File: src/rtl/motor_pkg.sv
// Shared types and constants for the motor sequencer slice.
package motor_pkg;

  typedef enum logic [1:0] {
    ST_RUN       = 2'd0,
    ST_RAMP_DOWN = 2'd1,
    ST_DEAD      = 2'd2,
    ST_FAULT     = 2'd3
  } state_e;

  localparam int DUTY_W_DEF = 8;

  localparam logic DIR_FWD = 1'b0;
  localparam logic DIR_BWD = 1'b1;

  // Counter width able to hold 0..n-1, never narrower than one bit.
  function automatic int cnt_w(input int n);
    return (n > 1) ? $clog2(n) : 1;
  endfunction

endpackage

File: src/rtl/trip_monitor.sv
// Overcurrent trip monitor: OVER1 rising-edge detect, trip window timer
// and a saturating trip counter. Flags when the count reaches the limit.
module trip_monitor
  import motor_pkg::*;
#(
  parameter int TRIP_LIMIT    = 3,
  parameter int WINDOW_CYCLES = 5000000
) (
  input  logic CLK,
  input  logic RST,
  input  logic i_over,
  input  logic i_en,
  input  logic i_clr,
  output logic o_trip_limit_hit
);

  localparam int CNT_W = cnt_w(TRIP_LIMIT + 1);
  localparam int WIN_W = cnt_w(WINDOW_CYCLES);

  logic             r_over_q;
  logic [CNT_W-1:0] r_cnt;
  logic [WIN_W-1:0] r_win;
  logic             r_win_act;

  logic w_trip;
  logic w_win_end;

  // Rising edge of OVER1; trips are masked while the sequencer is faulted.
  assign w_trip    = i_en && i_over && !r_over_q;
  assign w_win_end = r_win_act && (r_win == WIN_W'(WINDOW_CYCLES - 1));

  // Registered copy of OVER1 for edge detection.
  always_ff @(posedge CLK or posedge RST) begin
    if (RST) r_over_q <= 1'b0;
    else     r_over_q <= i_over;
  end

  // Window timer and saturating trip count; a trip on the window's last
  // cycle opens a fresh window with count 1.
  always_ff @(posedge CLK or posedge RST) begin
    if (RST) begin
      r_cnt     <= '0;
      r_win     <= '0;
      r_win_act <= 1'b0;
    end else if (i_clr) begin
      r_cnt     <= '0;
      r_win     <= '0;
      r_win_act <= 1'b0;
    end else if (w_win_end) begin
      r_win     <= '0;
      r_win_act <= w_trip;
      r_cnt     <= w_trip ? CNT_W'(1) : '0;
    end else begin
      if (w_trip && r_cnt == '0) begin
        r_win_act <= 1'b1;
        r_win     <= '0;
      end else if (r_win_act) begin
        r_win <= r_win + WIN_W'(1);
      end
      if (w_trip && r_cnt != CNT_W'(TRIP_LIMIT))
        r_cnt <= r_cnt + CNT_W'(1);
    end
  end

  assign o_trip_limit_hit = (r_cnt == CNT_W'(TRIP_LIMIT));

endmodule

File: src/rtl/motor_sequencer.sv
// Motor sequencer: soft-start/stop duty ramp, dead time on reversal and
// latched overcurrent fault ahead of the PWM / H-bridge path.
module motor_sequencer
  import motor_pkg::*;
#(
  parameter int DUTY_W        = DUTY_W_DEF,
  parameter int RAMP_DIV      = 1000,
  parameter int DEAD_CYCLES   = 50000,
  parameter int TRIP_LIMIT    = 3,
  parameter int WINDOW_CYCLES = 5000000
) (
  input  logic              CLK,
  input  logic              RST,
  input  logic [DUTY_W-1:0] DUTY_REQ,
  input  logic              DIR_REQ,
  input  logic              OVER1,
  input  logic              FAULT_CLR,
  output logic [DUTY_W-1:0] DUTY_OUT,
  output logic              DIR_OUT,
  output logic              FAULT,
  output logic              BUSY
);

  localparam int PRE_W  = cnt_w(RAMP_DIV);
  localparam int DEAD_W = cnt_w(DEAD_CYCLES);

  state_e            r_state;
  logic [PRE_W-1:0]  r_pre;
  logic [DEAD_W-1:0] r_dead;
  logic [DUTY_W-1:0] r_duty;
  logic              r_dir;
  logic              r_fault;
  logic              r_busy;

  state_e            w_state_nxt;
  logic [DUTY_W-1:0] w_duty_nxt;
  logic              w_dir_nxt;
  logic              w_tick;
  logic              w_dead_end;
  logic              w_hit;
  logic              w_clr;
  logic              w_trip_en;

  assign w_tick     = (r_pre == PRE_W'(RAMP_DIV - 1));
  assign w_dead_end = (r_state == ST_DEAD) && (r_dead == DEAD_W'(DEAD_CYCLES - 1));
  assign w_clr      = (r_state == ST_FAULT) && (w_state_nxt == ST_RUN);
  assign w_trip_en  = (r_state != ST_FAULT);

  trip_monitor #(
    .TRIP_LIMIT    (TRIP_LIMIT),
    .WINDOW_CYCLES (WINDOW_CYCLES)
  ) u_trip (
    .CLK              (CLK),
    .RST              (RST),
    .i_over           (OVER1),
    .i_en             (w_trip_en),
    .i_clr            (w_clr),
    .o_trip_limit_hit (w_hit)
  );

  // Free-running ramp prescaler, independent of state.
  always_ff @(posedge CLK or posedge RST) begin
    if (RST) r_pre <= '0;
    else     r_pre <= w_tick ? '0 : r_pre + PRE_W'(1);
  end

  // Dead-time counter: zero outside DEAD so it is loaded on entry.
  always_ff @(posedge CLK or posedge RST) begin
    if (RST)                                r_dead <= '0;
    else if (r_state == ST_DEAD && !w_dead_end) r_dead <= r_dead + DEAD_W'(1);
    else                                    r_dead <= '0;
  end

  // State register.
  always_ff @(posedge CLK or posedge RST) begin
    if (RST) r_state <= ST_RUN;
    else     r_state <= w_state_nxt;
  end

  // Next-state logic: fault entry beats direction change beats ramp.
  always_comb begin
    w_state_nxt = r_state;
    if (w_hit && r_state != ST_FAULT) begin
      w_state_nxt = ST_FAULT;
    end else begin
      case (r_state)
        ST_RUN:       if (DIR_REQ != r_dir) w_state_nxt = ST_RAMP_DOWN;
        ST_RAMP_DOWN: if (DIR_REQ == r_dir) w_state_nxt = ST_RUN;
                      else if (r_duty == '0) w_state_nxt = ST_DEAD;
        ST_DEAD:      if (w_dead_end) w_state_nxt = ST_RUN;
        ST_FAULT:     if (FAULT_CLR && DUTY_REQ == '0) w_state_nxt = ST_RUN;
        default:      w_state_nxt = ST_RUN;
      endcase
    end
  end

  // Next output values; duty only moves on ticks and never overshoots.
  always_comb begin
    w_duty_nxt = r_duty;
    w_dir_nxt  = r_dir;
    if (w_state_nxt == ST_FAULT) begin
      w_duty_nxt = '0;
    end else begin
      case (r_state)
        ST_RUN: begin
          if (DIR_REQ == r_dir && w_tick) begin
            if (r_duty < DUTY_REQ)      w_duty_nxt = r_duty + DUTY_W'(1);
            else if (r_duty > DUTY_REQ) w_duty_nxt = r_duty - DUTY_W'(1);
          end
        end
        ST_RAMP_DOWN: begin
          if (DIR_REQ != r_dir && w_tick && r_duty != '0)
            w_duty_nxt = r_duty - DUTY_W'(1);
        end
        ST_DEAD: begin
          w_duty_nxt = '0;
          if (w_dead_end) w_dir_nxt = DIR_REQ;
        end
        default: w_duty_nxt = '0;
      endcase
    end
  end

  // Registered outputs.
  always_ff @(posedge CLK or posedge RST) begin
    if (RST) begin
      r_duty  <= '0;
      r_dir   <= DIR_FWD;
      r_fault <= 1'b0;
      r_busy  <= 1'b0;
    end else begin
      r_duty  <= w_duty_nxt;
      r_dir   <= w_dir_nxt;
      r_fault <= (w_state_nxt == ST_FAULT);
      r_busy  <= (w_state_nxt == ST_RAMP_DOWN) || (w_state_nxt == ST_DEAD);
    end
  end

  assign DUTY_OUT = r_duty;
  assign DIR_OUT  = r_dir;
  assign FAULT    = r_fault;
  assign BUSY     = r_busy;

endmodule

File: config.mk
export PLATFORM = ihp-sg13g2
export DESIGN_NAME = motor_sequencer
export DESIGN_NICKNAME = d
export VERILOG_FILES = /design/src/rtl/motor_pkg.sv /design/src/rtl/trip_monitor.sv /design/src/rtl/motor_sequencer.sv
export SDC_FILE = /design/constraint.sdc
export NUM_CORES = 1
export LEC_CHECK = 0
export BUFFER_PORTS_ARGS = -buffer_cell sg13g2_buf_2
export CAP_MARGIN = 40
export CORE_UTILIZATION = 60
export DETAILED_ROUTE_END_ITERATION = 8
export PLACE_DENSITY = 0.85
export SKIP_LAST_GASP = 1
export SLEW_MARGIN = 10
export SYNTH_ARGS = -nofsm -noshare
export SYNTH_HDL_FRONTEND = slang
export SYNTH_SLANG_ARGS = --single-unit
File: constraint.sdc
create_clock -name CLK -period 2.2 [get_ports CLK]
set_clock_uncertainty 0.05 [all_clocks]
set_input_delay 0.44 -clock CLK [delete_from_list [all_inputs] [get_ports CLK]]
set_output_delay 0.44 -clock CLK [all_outputs]
set_load 0.01 [all_outputs]
# [Yosys cells after proc, flatten, opt, wreduce, memory -nomap -nowiden]
# Index checks and enable logic that the tools add are counted.
[totals] wordCells=90 ff_bits=66 n_memories=0 mem_bits_rw=0 latch_bits=0 output_inout_bits=11 romBits=0
[classes] n_lt_le_gt_ge=2 n_mux=26 n_mul=0 n_reduce_logical=27 n_eq_ne=17 shifts=0 bitwise=1 n_div=0 addsub=6
[ops] cell="23-bit 2-to-1 mux" count=4
[ops] cell="8-bit 2-to-1 mux" count=5
[ops] cell="23-bit by 1-bit adder with 23-bit output (second input constant)" count=1
[ops] cell="23-bit == test (second input constant)" count=1
[ops] cell="2-bit 2-to-1 mux" count=9
[ops] cell="16-bit by 1-bit adder with 16-bit output (second input constant)" count=1
[ops] cell="16-bit == test (second input constant)" count=1
[ops] cell="8-bit zero test" count=2
[ops] cell="16-bit 2-to-1 mux" count=1
[ops] cell="8-bit one-hot mux with 2 select lines" count=1
[ops] cell="1-bit logical AND" count=13
[ops] cell="10-bit by 1-bit adder with 10-bit output (second input constant)" count=1
[ops] cell="10-bit == test (second input constant)" count=1
[ops] cell="2-bit == test (second input constant)" count=5
[ops] cell="10-bit 2-to-1 mux" count=1
[ops] cell="8-bit by 1-bit adder with 8-bit output (second input constant)" count=1
[ops] cell="8-bit greater-than comparator" count=1
[ops] cell="8-bit < comparator" count=1
[ops] cell="2-bit one-hot mux with 4 select lines" count=1
[ops] cell="8-bit nonzero test" count=1
[ops] cell="8-bit by 1-bit subtractor with 8-bit output (second input constant)" count=1
[ops] cell="2-bit zero test" count=3
[ops] cell="3-bit != test (second input constant)" count=2
[ops] cell="3-bit AND reduction" count=2
[ops] cell="other kinds (12)" count=19

# [Logic depth before layout (Yosys ltp)]
# Gate-level depths: netlist (run 1).
[logic_depth] depth_word=8 ltp_mapped=9 depth_no_buf=7

# [Hierarchy]
# From an unflattened synthesis (run 1), not the netlist that was laid out.
[unflattened] cells_unflattened=428 hier_area_um2=6918.2
[by_module_without_submodules] mod="motor_sequencer" cells_each=276 instances=1 area_per_inst_um2=4347.2 seq_area_each_um2=1910.6
[by_module_without_submodules] mod="trip_monitor" cells_each=152 instances=1 area_per_inst_um2=2571.0 seq_area_each_um2=1322.7

# [Worst setup path before layout (run 1)]
# No wires, ideal clock.
[synth_path] path_kind="input-to-reg" from="input port DUTY_REQ[6]" to="register r_duty[7] (netlist: DUTY_OUT[7])" path_buffers=1 slack_ps=603 arrival_time_ps=1425 setup_time_ps=122 path_stages=8 required_time_ps=2028 cell_sequence="xnor2_1 -> nand2_1 -> or4_1 -> a22oi_1 -> buf_8 -> nor4_1 -> a22oi_1 -> mux2_1"
[synth_via] elab_chain_len=8 elab_cells_between_ends=16
[synth_rtl] item="start: declaration" line="motor_sequencer.sv:14" text="input logic [DUTY_W-1:0] DUTY_REQ,"
[synth_rtl] item="8-bit zero test" line="motor_sequencer.sv:91" text="ST_FAULT: if (FAULT_CLR && DUTY_REQ == '0) w_state_nxt = ST_RUN;"
[synth_rtl] item="1-bit logical AND" line="motor_sequencer.sv:91"
[synth_rtl] item="2-bit 2-to-1 mux" line="motor_sequencer.sv:91"
[synth_rtl] item="2-bit one-hot mux with 4 select lines" line="motor_sequencer.sv:86" text="case (r_state)"
[synth_rtl] item="2-bit 2-to-1 mux" line="motor_sequencer.sv:83" text="if (w_hit && r_state != ST_FAULT) begin"
[synth_rtl] item="2-bit == test" line="motor_sequencer.sv:101" text="if (w_state_nxt == ST_FAULT) begin"
[synth_rtl] item="4-bit != test (no line) / 3-bit != test (equally long branches)"
[synth_rtl] item="3-bit AND reduction (no line)"
[synth_rtl] item="end signal: assignment" line="motor_sequencer.sv:132" text="r_duty <= w_duty_nxt;"
[synth_rtl] item="end: declaration" line="motor_sequencer.sv:30" text="logic [DUTY_W-1:0] r_duty;"
# Several ways; a longest one is shown, not always the timed one. The select of a mux whose other input is x is not followed.
# A chain may end at the register's enable or synchronous reset.

# [Worst setup path after layout (run 1)]
[layout_path] from="register r_duty[2] (netlist: DUTY_OUT[2])" to="register r_duty[4] (netlist: DUTY_OUT[4])"
[layout_via] elab_chain_len=8 elab_cells_between_ends=22
[layout_rtl] item="8-bit zero test" line="motor_sequencer.sv:89" text="else if (r_duty == '0) w_state_nxt = ST_DEAD;"
[layout_rtl] item="2-bit 2-to-1 mux" line="motor_sequencer.sv:89"
[layout_rtl] item="2-bit 2-to-1 mux" line="motor_sequencer.sv:88" text="ST_RAMP_DOWN: if (DIR_REQ == r_dir) w_state_nxt = ST_RUN;"
[layout_rtl] item="2-bit one-hot mux with 4 select lines" line="motor_sequencer.sv:86"
[layout_rtl] item="2-bit 2-to-1 mux" line="motor_sequencer.sv:83"
[layout_rtl] item="2-bit == test" line="motor_sequencer.sv:101"
[layout_rtl] item="4-bit != test (no line) / 3-bit != test (equally long branches)"
[layout_rtl] item="3-bit AND reduction (no line)"
# Several ways; a longest one is shown, not always the timed one. The select of a mux whose other input is x is not followed.

==> impl_metrics.tcl, run 1 <==
set metrics [dict create \
    fillers 491 \
    cts-root-buf "buf_4" \
    post_drt_wl_per_cell_um 22.42 \
    cts_hold_buf 0 \
    cts_setup_buffers 0 \
    drv_fanout 1 \
    clock_sinks 66 \
    clk_latency_ps 330 \
    ctsLongestPathBuffers 2 \
    finalCritPeriodShare 0.8154 \
    drive_above_1_share 0.1031 \
    yosysSeqAreaShare 0.4951 \
    final_util 0.6886 \
    arrival_ps 1950 \
    timing.slew.headroom 0.8338 \
    die_w_um 139.3 \
    antenna_found_initial 0 \
    routed_via_density 6.171 \
    std_cell_rows 27 \
    syn_area_per_cell_um2 16.83 \
    grt_pass1_wl_um 17450 \
    critPathCaptureType "flop" \
    ios 24 \
    max_freq_mhz 557.4 \
    status "finished, violations left" \
    fin_crit_ps 1794 \
    grt_pass1_vias 2910 \
    ys_seq_elements 66 \
    portBuffers 23 \
    antenna_cells 0 \
    max_slew.worst_pin.slew_ps 416.8 \
    drc 0 \
    first_iter_violations 260 \
    path_clk_slew_ps 30 \
    synth_area_leaders "dfrbpq_1 (50%), xnor2_1 (7.3%), nor2_1 (7.0%), xor2_1 (4.4%), mux2_1 (3.9%)" \
    p_leak_nw 247.2 \
    crit_path_start_kind "flop" \
    syn_to_final_growth_pct 11.59 \
    critical_path_class "reg -> reg" \
    drt_wl_total_um 10220 \
    setup_tns_ps 0 \
    cts_buffers 17 \
    syn_inst 388 \
    violations "max-fanout violations" \
    hold_class "in -> reg" \
    ir_drop_mv 4.213 \
    first_pass_iters 4 \
    cts_resized 0 \
    final_antenna_net_count 0 \
    start_util 0.6171 \
    rsz0062_at_grt "false" \
    layout.nets 457 \
    gp_congestion 0.4832 \
    power.density_nw_per_um2 438.9 \
    max_cap_violations 0 \
    yosysWarnings 1 \
    cts_tree "done" \
    grt-ovfl-total 0 \
    grt_usage 0.07808 \
    synth_ff_type "dfrbpq_1" \
    htree_levels 4 \
    die-area_um2 19410 \
    maxSlewViolCount 0 \
    yosysTopAreaCellShare 0.4951 \
    coreArea_um2 10580 \
    grt_max_degree 17 \
    yosysMostFrequentCell "dfrbpq_1" \
    syn_nets 401 \
    synth_top_area_cell "dfrbpq_1" \
    nWellTaps 0 \
    synth_top_cells_by_count "dfrbpq_1 (66), nor2_1 (63), xnor2_1 (33)" \
    synth_cell_type_count 32 \
    vias 2814 \
    finalHoldViolations 0 \
    required_ps 2360 \
    crit_fanout 8 \
    dpl.hpwl_um 7768 \
    syn_area_um2 6530 \
    setup_viol 0 \
    fp.dieH_um 139.3 \
]
placed cells by master, fill, tap and decap left out:
cell type  synthesis  layout
xor2_1            20      20
dfrbpq_1          66      66
buf_1              5      23
and2_1            15      15
or3_1              1       1
inv_1             24      38
nand2b_1           8       8
mux2_1            14      14
nand2b_2           1       1
a221oi_1           2       2
nand4_1           11      11
or4_1              3       3
nor4_2             2       2
nor3_1            18      18
o21ai_1            4       4
a21oi_1            8       8
nand3b_1           1       1
nor2b_1            6       6
and3_1             1       1
nand2_1           28      28
xnor2_1           33      33
nor2_1            63      63
and4_2             1       1
buf_2              3      23
nor4_1            12      12
or2_1              4       4
and4_1             6       6
nand3_1           15      15
a22oi_1            3       3
a21o_1             6       6
nor3_2             2       2
buf_4              0       1
buf_8              2      17
through the flow:
stage	hold WS (ps)	power [mW]	cells	cell area [um^2]	worst slack [ps]
2_1_floorplan	210.5	2.210	388	6530	347.8
3_3_place_gp	220.7	2.284	425	6819	311.8
3_5_place_dp	226.8	2.307	425	6819	210.4
4_1_cts	138.7	3.221	456	7287	406.7
5_1_grt	114.6	3.340	456	7287	265.4
6_report	154.1	3.198	456	7287	406.1
worst max-delay path: stages (launching register included):
cell and delay [ps]:
dfrbpq_1 230, buf_1 150, xnor2_1 110, nand4_1 120
or4_1 200, a22oi_1 260, buf_1 200, nor4_1 70
mux2_1 130, mux2_1 140
power breakdown:
part           switching [mW]  internal (mW)
Clock                   0.340          0.566
Combinational           0.165          0.143
Sequential              0.125           1.86
logic make-up after synthesis:
| family | count (synthesis) | synth area share |
|---|---|---|
| AND/OR/NAND/NOR | 198 | 0.2734 |
| XOR/XNOR | 53 | 0.1178 |
| flip-flops | 66 | 0.4951 |
| buffers and inverters | 34 | 0.03696 |
| multiplexers | 14 | 0.03890 |
| AO/OA/AOI/OAI | 23 | 0.03777 |
path summary, 6_finish.rpt:
path	from	to	slack [ps]	depth (start not counted)
worst max-delay path	DUTY_OUT[2]$_DFFE_PP0P_	DUTY_OUT[4]$_DFFE_PP0P_	410	9
worst min-delay path	OVER1	u_trip.r_over_q$_DFF_PP0_	150	1
min in group asynchronous	RST	u_trip.r_win[8]$_DFFE_PP0P_	390	2
max in group asynchronous	RST	r_dead[14]$_DFF_PP0_	1170	4
worst max register to register	DUTY_OUT[2]$_DFFE_PP0P_	DUTY_OUT[4]$_DFFE_PP0P_	410	9
worst min register to register	r_pre[4]$_DFF_PP0_	r_pre[4]$_DFF_PP0_	230	1
per-layer routing:
metal   track usage  share of wire  wire length [um]  vias up
Metal1            -              -                 -     1490
Metal2       0.2163           0.58              5914     1261
Metal3       0.1088           0.39              3958       63
Metal4    0.0009613          0.034               349        0
Metal5            0              0                 0        -
layout make-up:
| type | count | area, um^2 | area share |
|---|---|---|---|
| Inverter | 24 | 130.6 | 0.01793 |
| Timing Repair Buffer | 47 | 399.2 | 0.05478 |
| Sequential cell | 66 | 3233 | 0.4437 |
| Clock buffer | 17 | 391.9 | 0.05378 |
| Clock inverter | 14 | 76.20 | 0.01046 |
| Multi-Input combinational cell | 288 | 3055 | 0.4193 |
flip-flops by register name, summed over array words and instances (netlist names):
| name | cells |
|---|---|
| r_pre | 10 |
| u_trip.r_cnt | 2 |
| r_dead | 16 |
| u_trip.r_win_act | 1 |
| BUSY | 1 |
| r_state | 2 |
| u_trip.r_win | 23 |
| DIR_OUT | 1 |
| u_trip.r_over_q | 1 |
| FAULT | 1 |
| DUTY_OUT | 8 |
Note: power is estimated with default switching activity, not from simulation.
==> run 2, diff against run 1 <==
--- a/config.mk
+++ b/config.mk
@@ -7,9 +7,9 @@
 export LEC_CHECK = 0
 export BUFFER_PORTS_ARGS = -buffer_cell sg13g2_buf_2
 export CAP_MARGIN = 40
-export CORE_UTILIZATION = 60
+export CORE_UTILIZATION = 54
 export DETAILED_ROUTE_END_ITERATION = 8
-export PLACE_DENSITY = 0.85
+export PLACE_DENSITY = 0.8
 export SKIP_LAST_GASP = 1
 export SLEW_MARGIN = 10
 export SYNTH_ARGS = -nofsm -noshare
==> constraint.sdc (replaced) <==
create_clock -name CLK -period 1.6 [get_ports CLK]
set_clock_uncertainty 0.05 [all_clocks]
set_input_delay 0.32 -clock CLK [delete_from_list [all_inputs] [get_ports CLK]]
set_output_delay 0.32 -clock CLK [all_outputs]
set_load 0.01 [all_outputs]
==> run 2 against run 1 <==
Largest power group unchanged. The run still ends with max-fanout violations unresolved. Non-clock buffer count grew 30. Critical path type unchanged. Total power increased by 39%. Die area rose by 8.3%. Critical path depth fell by 1. Via count grew 3.1%. Core utilization shrank 3.1 points. Sequential share of layout area decreased by 1.9 points.
==> impl_metrics.tcl, run 2 (same netlist as run 1, synthesis figures left out) <==
set metrics [dict create \
    crit_top_cell "a22oi_1" \
    gp_congestion 0.4888 \
    startpoint "DUTY_OUT[1]$_DFFE_PP0P_" \
    routed_via_density 5.967 \
    final_util 0.6581 \
    nWellTaps 0 \
    start_util 0.5638 \
    max_cap_violations 0 \
    p_leak_nw 294.8 \
    finalCritPeriodShare 0.9423 \
    layout_commonest_cell "nor2_1" \
    final_antenna_net_count 0 \
    drive_above_1_share 0.1358 \
    cpLargestDelayFamily "simple AND/OR/NAND/NOR gates" \
    die_w_um 145.0 \
    cts_tree "done" \
    hold_depth 2 \
    hold_class "in -> reg" \
    max_slew.worst_pin.slew_ps 236.1 \
    die-area_um2 21010 \
    clock_sinks 66 \
    cts_buffers 17 \
    fp.dieH_um 145.0 \
    clk_latency_ps 340 \
    path_clk_slew_ps 30 \
    grt_pass1_vias 2854 \
    antenna_cells 0 \
    first_pass_iters 4 \
    coreArea_um2 11580 \
    post_drt_wl_per_cell_um 21.24 \
    dpl.hpwl_um 7691 \
    r2r_start "DUTY_OUT[1]$_DFFE_PP0P_" \
    status "finished, violations left" \
    finalPower_mw 4.450 \
    largestRegisters "u_trip.r_win (23), r_dead (16), r_pre (10)" \
    crit_path_start_kind "flop" \
    htree_levels 4 \
    cts-root-buf "buf_4" \
    first_iter_violations 150 \
    hp-start "DIR_REQ" \
    critPathCaptureType "flop" \
    reg2reg_depth 8 \
    grt_usage 0.07110 \
    setup_viol 0 \
    layout_common_cells "nor2_1 (63), dfrbpq_1 (62), buf_1 (41)" \
    cp_slowest_cell "or4_1" \
    grt-ovfl-total 0 \
    std_cell_rows 28 \
    drv_fanout 1 \
    grt_pass1_wl_um 17220 \
    violations "max-fanout violations" \
    worstSetupPathDepth 8 \
    vias 2900 \
    layout.nets 487 \
    top_register "u_trip.r_win" \
    ctsLongestPathBuffers 2 \
    antenna_found_initial 0 \
    crit_chain "nor4_2, nand2b_2, or4_1, a22oi_1, buf_2, nor4_1, a22oi_1, mux2_1" \
    worst-path-buf-inv 1 \
    crit_path_max_incr_delay_ps 230 \
    fin_crit_ps 1508 \
    grt_max_degree 17 \
    syn_to_final_growth_pct 16.73 \
    largest_reg_flops 23 \
    max_freq_mhz 663.3 \
    ios 24 \
    arrival_ps 1670 \
    timing.slew.headroom 0.9058 \
    finalHoldViolations 0 \
    fillers 559 \
    drc 0 \
    required_ps 1760 \
    drt_wl_total_um 10330 \
    maxSlewViolCount 0 \
    critical_path_class "reg -> reg" \
    portBuffers 23 \
    ir_drop_mv 5.342 \
    power.density_nw_per_um2 583.8 \
    crit_fanout 5 \
]
[run 2: where the power goes]
part | switching, mW | internal, mW
sequential | 0.165 | 2.56
clock | 0.483 | 0.779
combinational | 0.243 | 0.222
total | 0.890 | 3.56
[run 2: repair_timing]
action,in CTS,in global routing
hold buffers,0,1
setup buffers,0,12
gates resized for setup,0,9
endpoints found under the setup margin,0,12
hold endpoints to repair,0,1
[run 2: cell type report]
type	count	area, um^2	area share
Clock buffer	17	391.9	0.05142
Inverter	24	132.5	0.01738
Multi-Input combinational cell	288	3081	0.4042
Sequential cell	66	3241	0.4251
Clock inverter	14	76.20	0.009998
Timing Repair Buffer	77	700.4	0.09188
[run 2: worst paths after layout]
path                                                to  slack (ps)
min                                DIR_OUT$_DFFE_PP0P_         150
max                            DUTY_OUT[7]$_DFFE_PP0P_          90
min reg2reg                         r_pre[4]$_DFF_PP0_         230
max in group asynchronous           r_pre[4]$_DFF_PP0_         840
min in group asynchronous  u_trip.r_win[4]$_DFFE_PP0P_         190
max reg2reg                    DUTY_OUT[7]$_DFFE_PP0P_          90
[run 2: through the flow]
stage	setup TNS, ps	cells	instance area, um^2	hold slack (ps)	setup WS (ps)
finish	0	486	7622	146.2	92.36
global route	-16.96	486	7622	109.8	-16.96
CTS	0	473	7463	14.94	42.37
detailed placement	-352.4	442	6995	227.4	-63.81
global placement	-147.1	442	6995	220.9	-41.49
floorplan	0	388	6532	210.5	110.1
[run 2: routing by layer]
| metal | global-route usage | vias to the layer above | wire (um) |
|---|---|---|---|
| Metal5 | 0 | - | 0 |
| Metal4 | 0 | 0 | 257 |
| Metal3 | 0.1042 | 51 | 4225 |
| Metal2 | 0.1911 | 1304 | 5842 |
| Metal1 | - | 1545 | - |
==> run 3, diff against run 2 <==
--- a/config.mk
+++ b/config.mk
@@ -7,11 +7,12 @@
 export LEC_CHECK = 0
 export BUFFER_PORTS_ARGS = -buffer_cell sg13g2_buf_2
 export CAP_MARGIN = 40
-export CORE_UTILIZATION = 54
+export CORE_UTILIZATION = 55
 export DETAILED_ROUTE_END_ITERATION = 8
-export PLACE_DENSITY = 0.8
+export PLACE_DENSITY = 0.81
 export SKIP_LAST_GASP = 1
 export SLEW_MARGIN = 10
 export SYNTH_ARGS = -nofsm -noshare
 export SYNTH_HDL_FRONTEND = slang
+export SYNTH_HIERARCHICAL = 1
 export SYNTH_SLANG_ARGS = --single-unit
==> run 3 against run 2 <==
The run still ends with max-fanout violations unresolved. Register-to-register slack barely moved. Area after synthesis rose by 5.9%. Final area rose by 1.5%. Clock power barely moved. Combinational power rose by 6.5%. Worst setup slack improved by 14 ps. First-iteration DRC count rose by 50%. Core utilization fell by 2.7 points. Die area rose by 3.0%. Non-clock buffer count fell by 14. Synthesized cell count rose by 10%. Sequential cell count did not move. Largest power group unchanged.
==> impl_metrics.tcl, run 3 <==
set metrics [dict create \
    status "finished, violations left" \
    violations "max-fanout violations" \
    largestRegisters "u_trip/r_win (23), r_dead (16), r_pre (10)" \
    seqPwrFrac 0.615 \
    critical_path_class "reg -> reg" \
    grt_max_degree 17 \
    antenna_found_initial 0 \
    synth_top_cells_by_count "dfrbpq_1 (66), nor2_1 (53), nand2_1 (31), nand3_1 (31), xor2_1 (27)" \
    synth_cell_type_count 31 \
    whs_ps 53.82 \
    syn_nets 441 \
    yosysSeqAreaShare 0.4674 \
    hold_class "in -> reg" \
    critPathCaptureType "flop" \
    final_cells 508 \
    layout_commonest_cell "dfrbpq_1" \
    pwr-share-clk 0.277 \
    grt-ovfl-total 0 \
    gp_congestion 0.4959 \
    intPower_mw 3.617 \
    syn_area_um2 6918 \
    required_ps 1750 \
    drv_fanout 1 \
    finalPower_mw 4.566 \
    max_cap_violations 0 \
    crit_top_cell "o21ai_1" \
    metal2_length_um 6550 \
    drc 0 \
    p_leak_nw 326.1 \
    ys_seq_elements 66 \
    ios 24 \
    grt_usage 0.07641 \
    cp_slowest_cell "or4_1" \
    dpl.hpwl_um 8718 \
    route.metal4.wl_um 477 \
    yosysWarnings 4 \
    path_clk_slew_ps 30 \
    routed-wl-metal3_um 4705 \
    vias 3272 \
    seq_area_um2 3239 \
    crit_fanout 5 \
    synth_ff_type "dfrbpq_1" \
    ctsLongestPathBuffers 2 \
    final_antenna_net_count 0 \
    maxSlewViolCount 0 \
    regToRegSetupSlack_ps 110 \
    top_register "u_trip/r_win" \
    cts_buffers 17 \
    placed_cells 472 \
    finalHoldViolations 0 \
    whs_endpoint "u_trip/r_over_q$_DFF_PP0_" \
    clk_latency_ps 330 \
    placed_cell_area_um2 7209 \
    layout_common_cells "dfrbpq_1 (63), nor2_1 (53), inv_1 (37)" \
    hold_depth 1 \
    fp.dieH_um 147.2 \
    drt_wl_total_um 11730 \
    setup_viol 0 \
    first_pass_iters 4 \
    portBuffers 23 \
    arrival_ps 1640 \
    layout.nets 509 \
    clock_sinks 66 \
    crit_path_start_kind "flop" \
    power.density_nw_per_um2 590.5 \
    synth_top_area_cell "dfrbpq_1" \
    start_util 0.5643 \
    coreArea_um2 12260 \
    htree_levels 4 \
    cts-root-buf "buf_4" \
    cts_tree "done" \
    max_slew.worst_pin.slew_ps 300.8 \
    layout_setup_ws_ps 106.3 \
    crit_chain "nand3_1, nor4_2, buf_2, o21ai_1, or4_1, or2_1, mux2_1, o21ai_1" \
    power.switching_mw 0.9491 \
    syn_to_final_growth_pct 11.78 \
    syn_area_per_cell_um2 16.16 \
    synth_area_leaders "dfrbpq_1 (47%), xor2_1 (5.7%), nor2_1 (5.6%), xnor2_1 (4.2%), nand3_1 (4.1%)" \
    dp_slack_ps -2.349 \
    hp-start "OVER1" \
    std_cell_rows 29 \
    r2r_start "r_pre[5]$_DFF_PP0_" \
    yosysTopAreaCellShare 0.4674 \
    post_drt_wl_per_cell_um 23.10 \
    largest_reg_flops 23 \
    final_util 0.6308 \
    die_w_um 147.2 \
    syn_inst 428 \
    nWellTaps 0 \
    crit_path_max_incr_delay_ps 280 \
    fin_crit_ps 1494 \
    fillers 615 \
    timing.slew.headroom 0.8800 \
    grt_pass1_wl_um 19400 \
    yosysMostFrequentCell "dfrbpq_1" \
    reg2reg_depth 8 \
    rr_endpoint "DUTY_OUT[3]$_DFFE_PP0P_" \
    drive_above_1_share 0.1142 \
    routed_via_density 6.441 \
    max_freq_mhz 669.5 \
    sw_frac_of_total 0.2078 \
    postLayoutCellArea_um2 7733 \
    comb_power_share 0.108 \
    antenna_cells 0 \
    die-area_um2 21650 \
    setup_tns_ps 0 \
    finalCritPeriodShare 0.9335 \
    cts_hold_buf 0 \
    ir_drop_mv 6.424 \
    multi_input_area_um2 3368 \
    grt_pass1_vias 3242 \
    first_iter_violations 225 \
]
run 3: changes by cell type in the layout (fill, tap and decap cells not counted), moves of 10 or more:
cell,previous run,this run
nand3_1,15,31
nor2_1,63,53
mux2_1,14,3
a21oi_1,8,26
o21ai_1,4,17
xnor2_1,33,20
run 3: how the worst max path moves through the flow:
stage               slack, ps                from                          end  depth (start not counted)
floorplan                  90         DUTY_REQ[5]  u_trip/r_win[0]$_DFFE_PP0P_                          7
global placement           50         DUTY_REQ[6]      DUTY_OUT[1]$_DFFE_PP0P_                         10
detailed placement         -2         DUTY_REQ[6]      DUTY_OUT[5]$_DFFE_PP0P_                         10
CTS                        50  r_pre[5]$_DFF_PP0_      DUTY_OUT[7]$_DFFE_PP0P_                          7
global route              -20  r_pre[0]$_DFF_PP0_      DUTY_OUT[7]$_DFFE_PP0P_                          8
finish                    110  r_pre[5]$_DFF_PP0_      DUTY_OUT[3]$_DFFE_PP0P_                          8
run 3: repair_timing:
item,CTS,global route
setup buffers,0,5
setup endpoints to repair,0,7
resized for setup,0,5
endpoints found under the hold margin,0,0
run 3: layer usage:
metal	global-route usage	part of all wire	up-vias
Metal4	0	0.041	0
Metal3	0.1104	0.40	86
Metal5	0	0	-
Metal1	-	-	1687
Metal2	0.2070	0.56	1499
run 3: power groups by stage:
stage / clock network (mW) / registers (mW) / logic [mW]
finish: 1.26 / 2.81 / 0.495
global route: 1.36 / 2.84 / 0.555
CTS: 1.29 / 2.80 / 0.491
detailed placement: 0 / 2.82 / 0.487
global placement: 0 / 2.81 / 0.460
floorplan: 0 / 2.77 / 0.392
run 3: worst max-delay path, delay by kind of cell (launching register included):
family	cells	cell delay, ps
AO/OA/AOI/OAI	2	110
multiplexers	1	110
AND/OR/NAND/NOR	4	730
buffers and inverters	1	140
flip-flops	1	220
run 3: final cells by class:
class                      instances  share of cell area
multi-input combinational        324              0.4355
sequential                        66              0.4188
timing repair buffer              63             0.06804
clock buffer                      17             0.05068
inverter                          24             0.01713
clock inverter                    14            0.009855
run 3: logic make-up after synthesis:
kind of cell,synth area share
AOI/OAI and AO/OA,0.07813
xor gates and xnor gates,0.09861
buffers and inverters,0.04747
DFF,0.4674
muxes,0.007868
and+or+nand+nor,0.3006
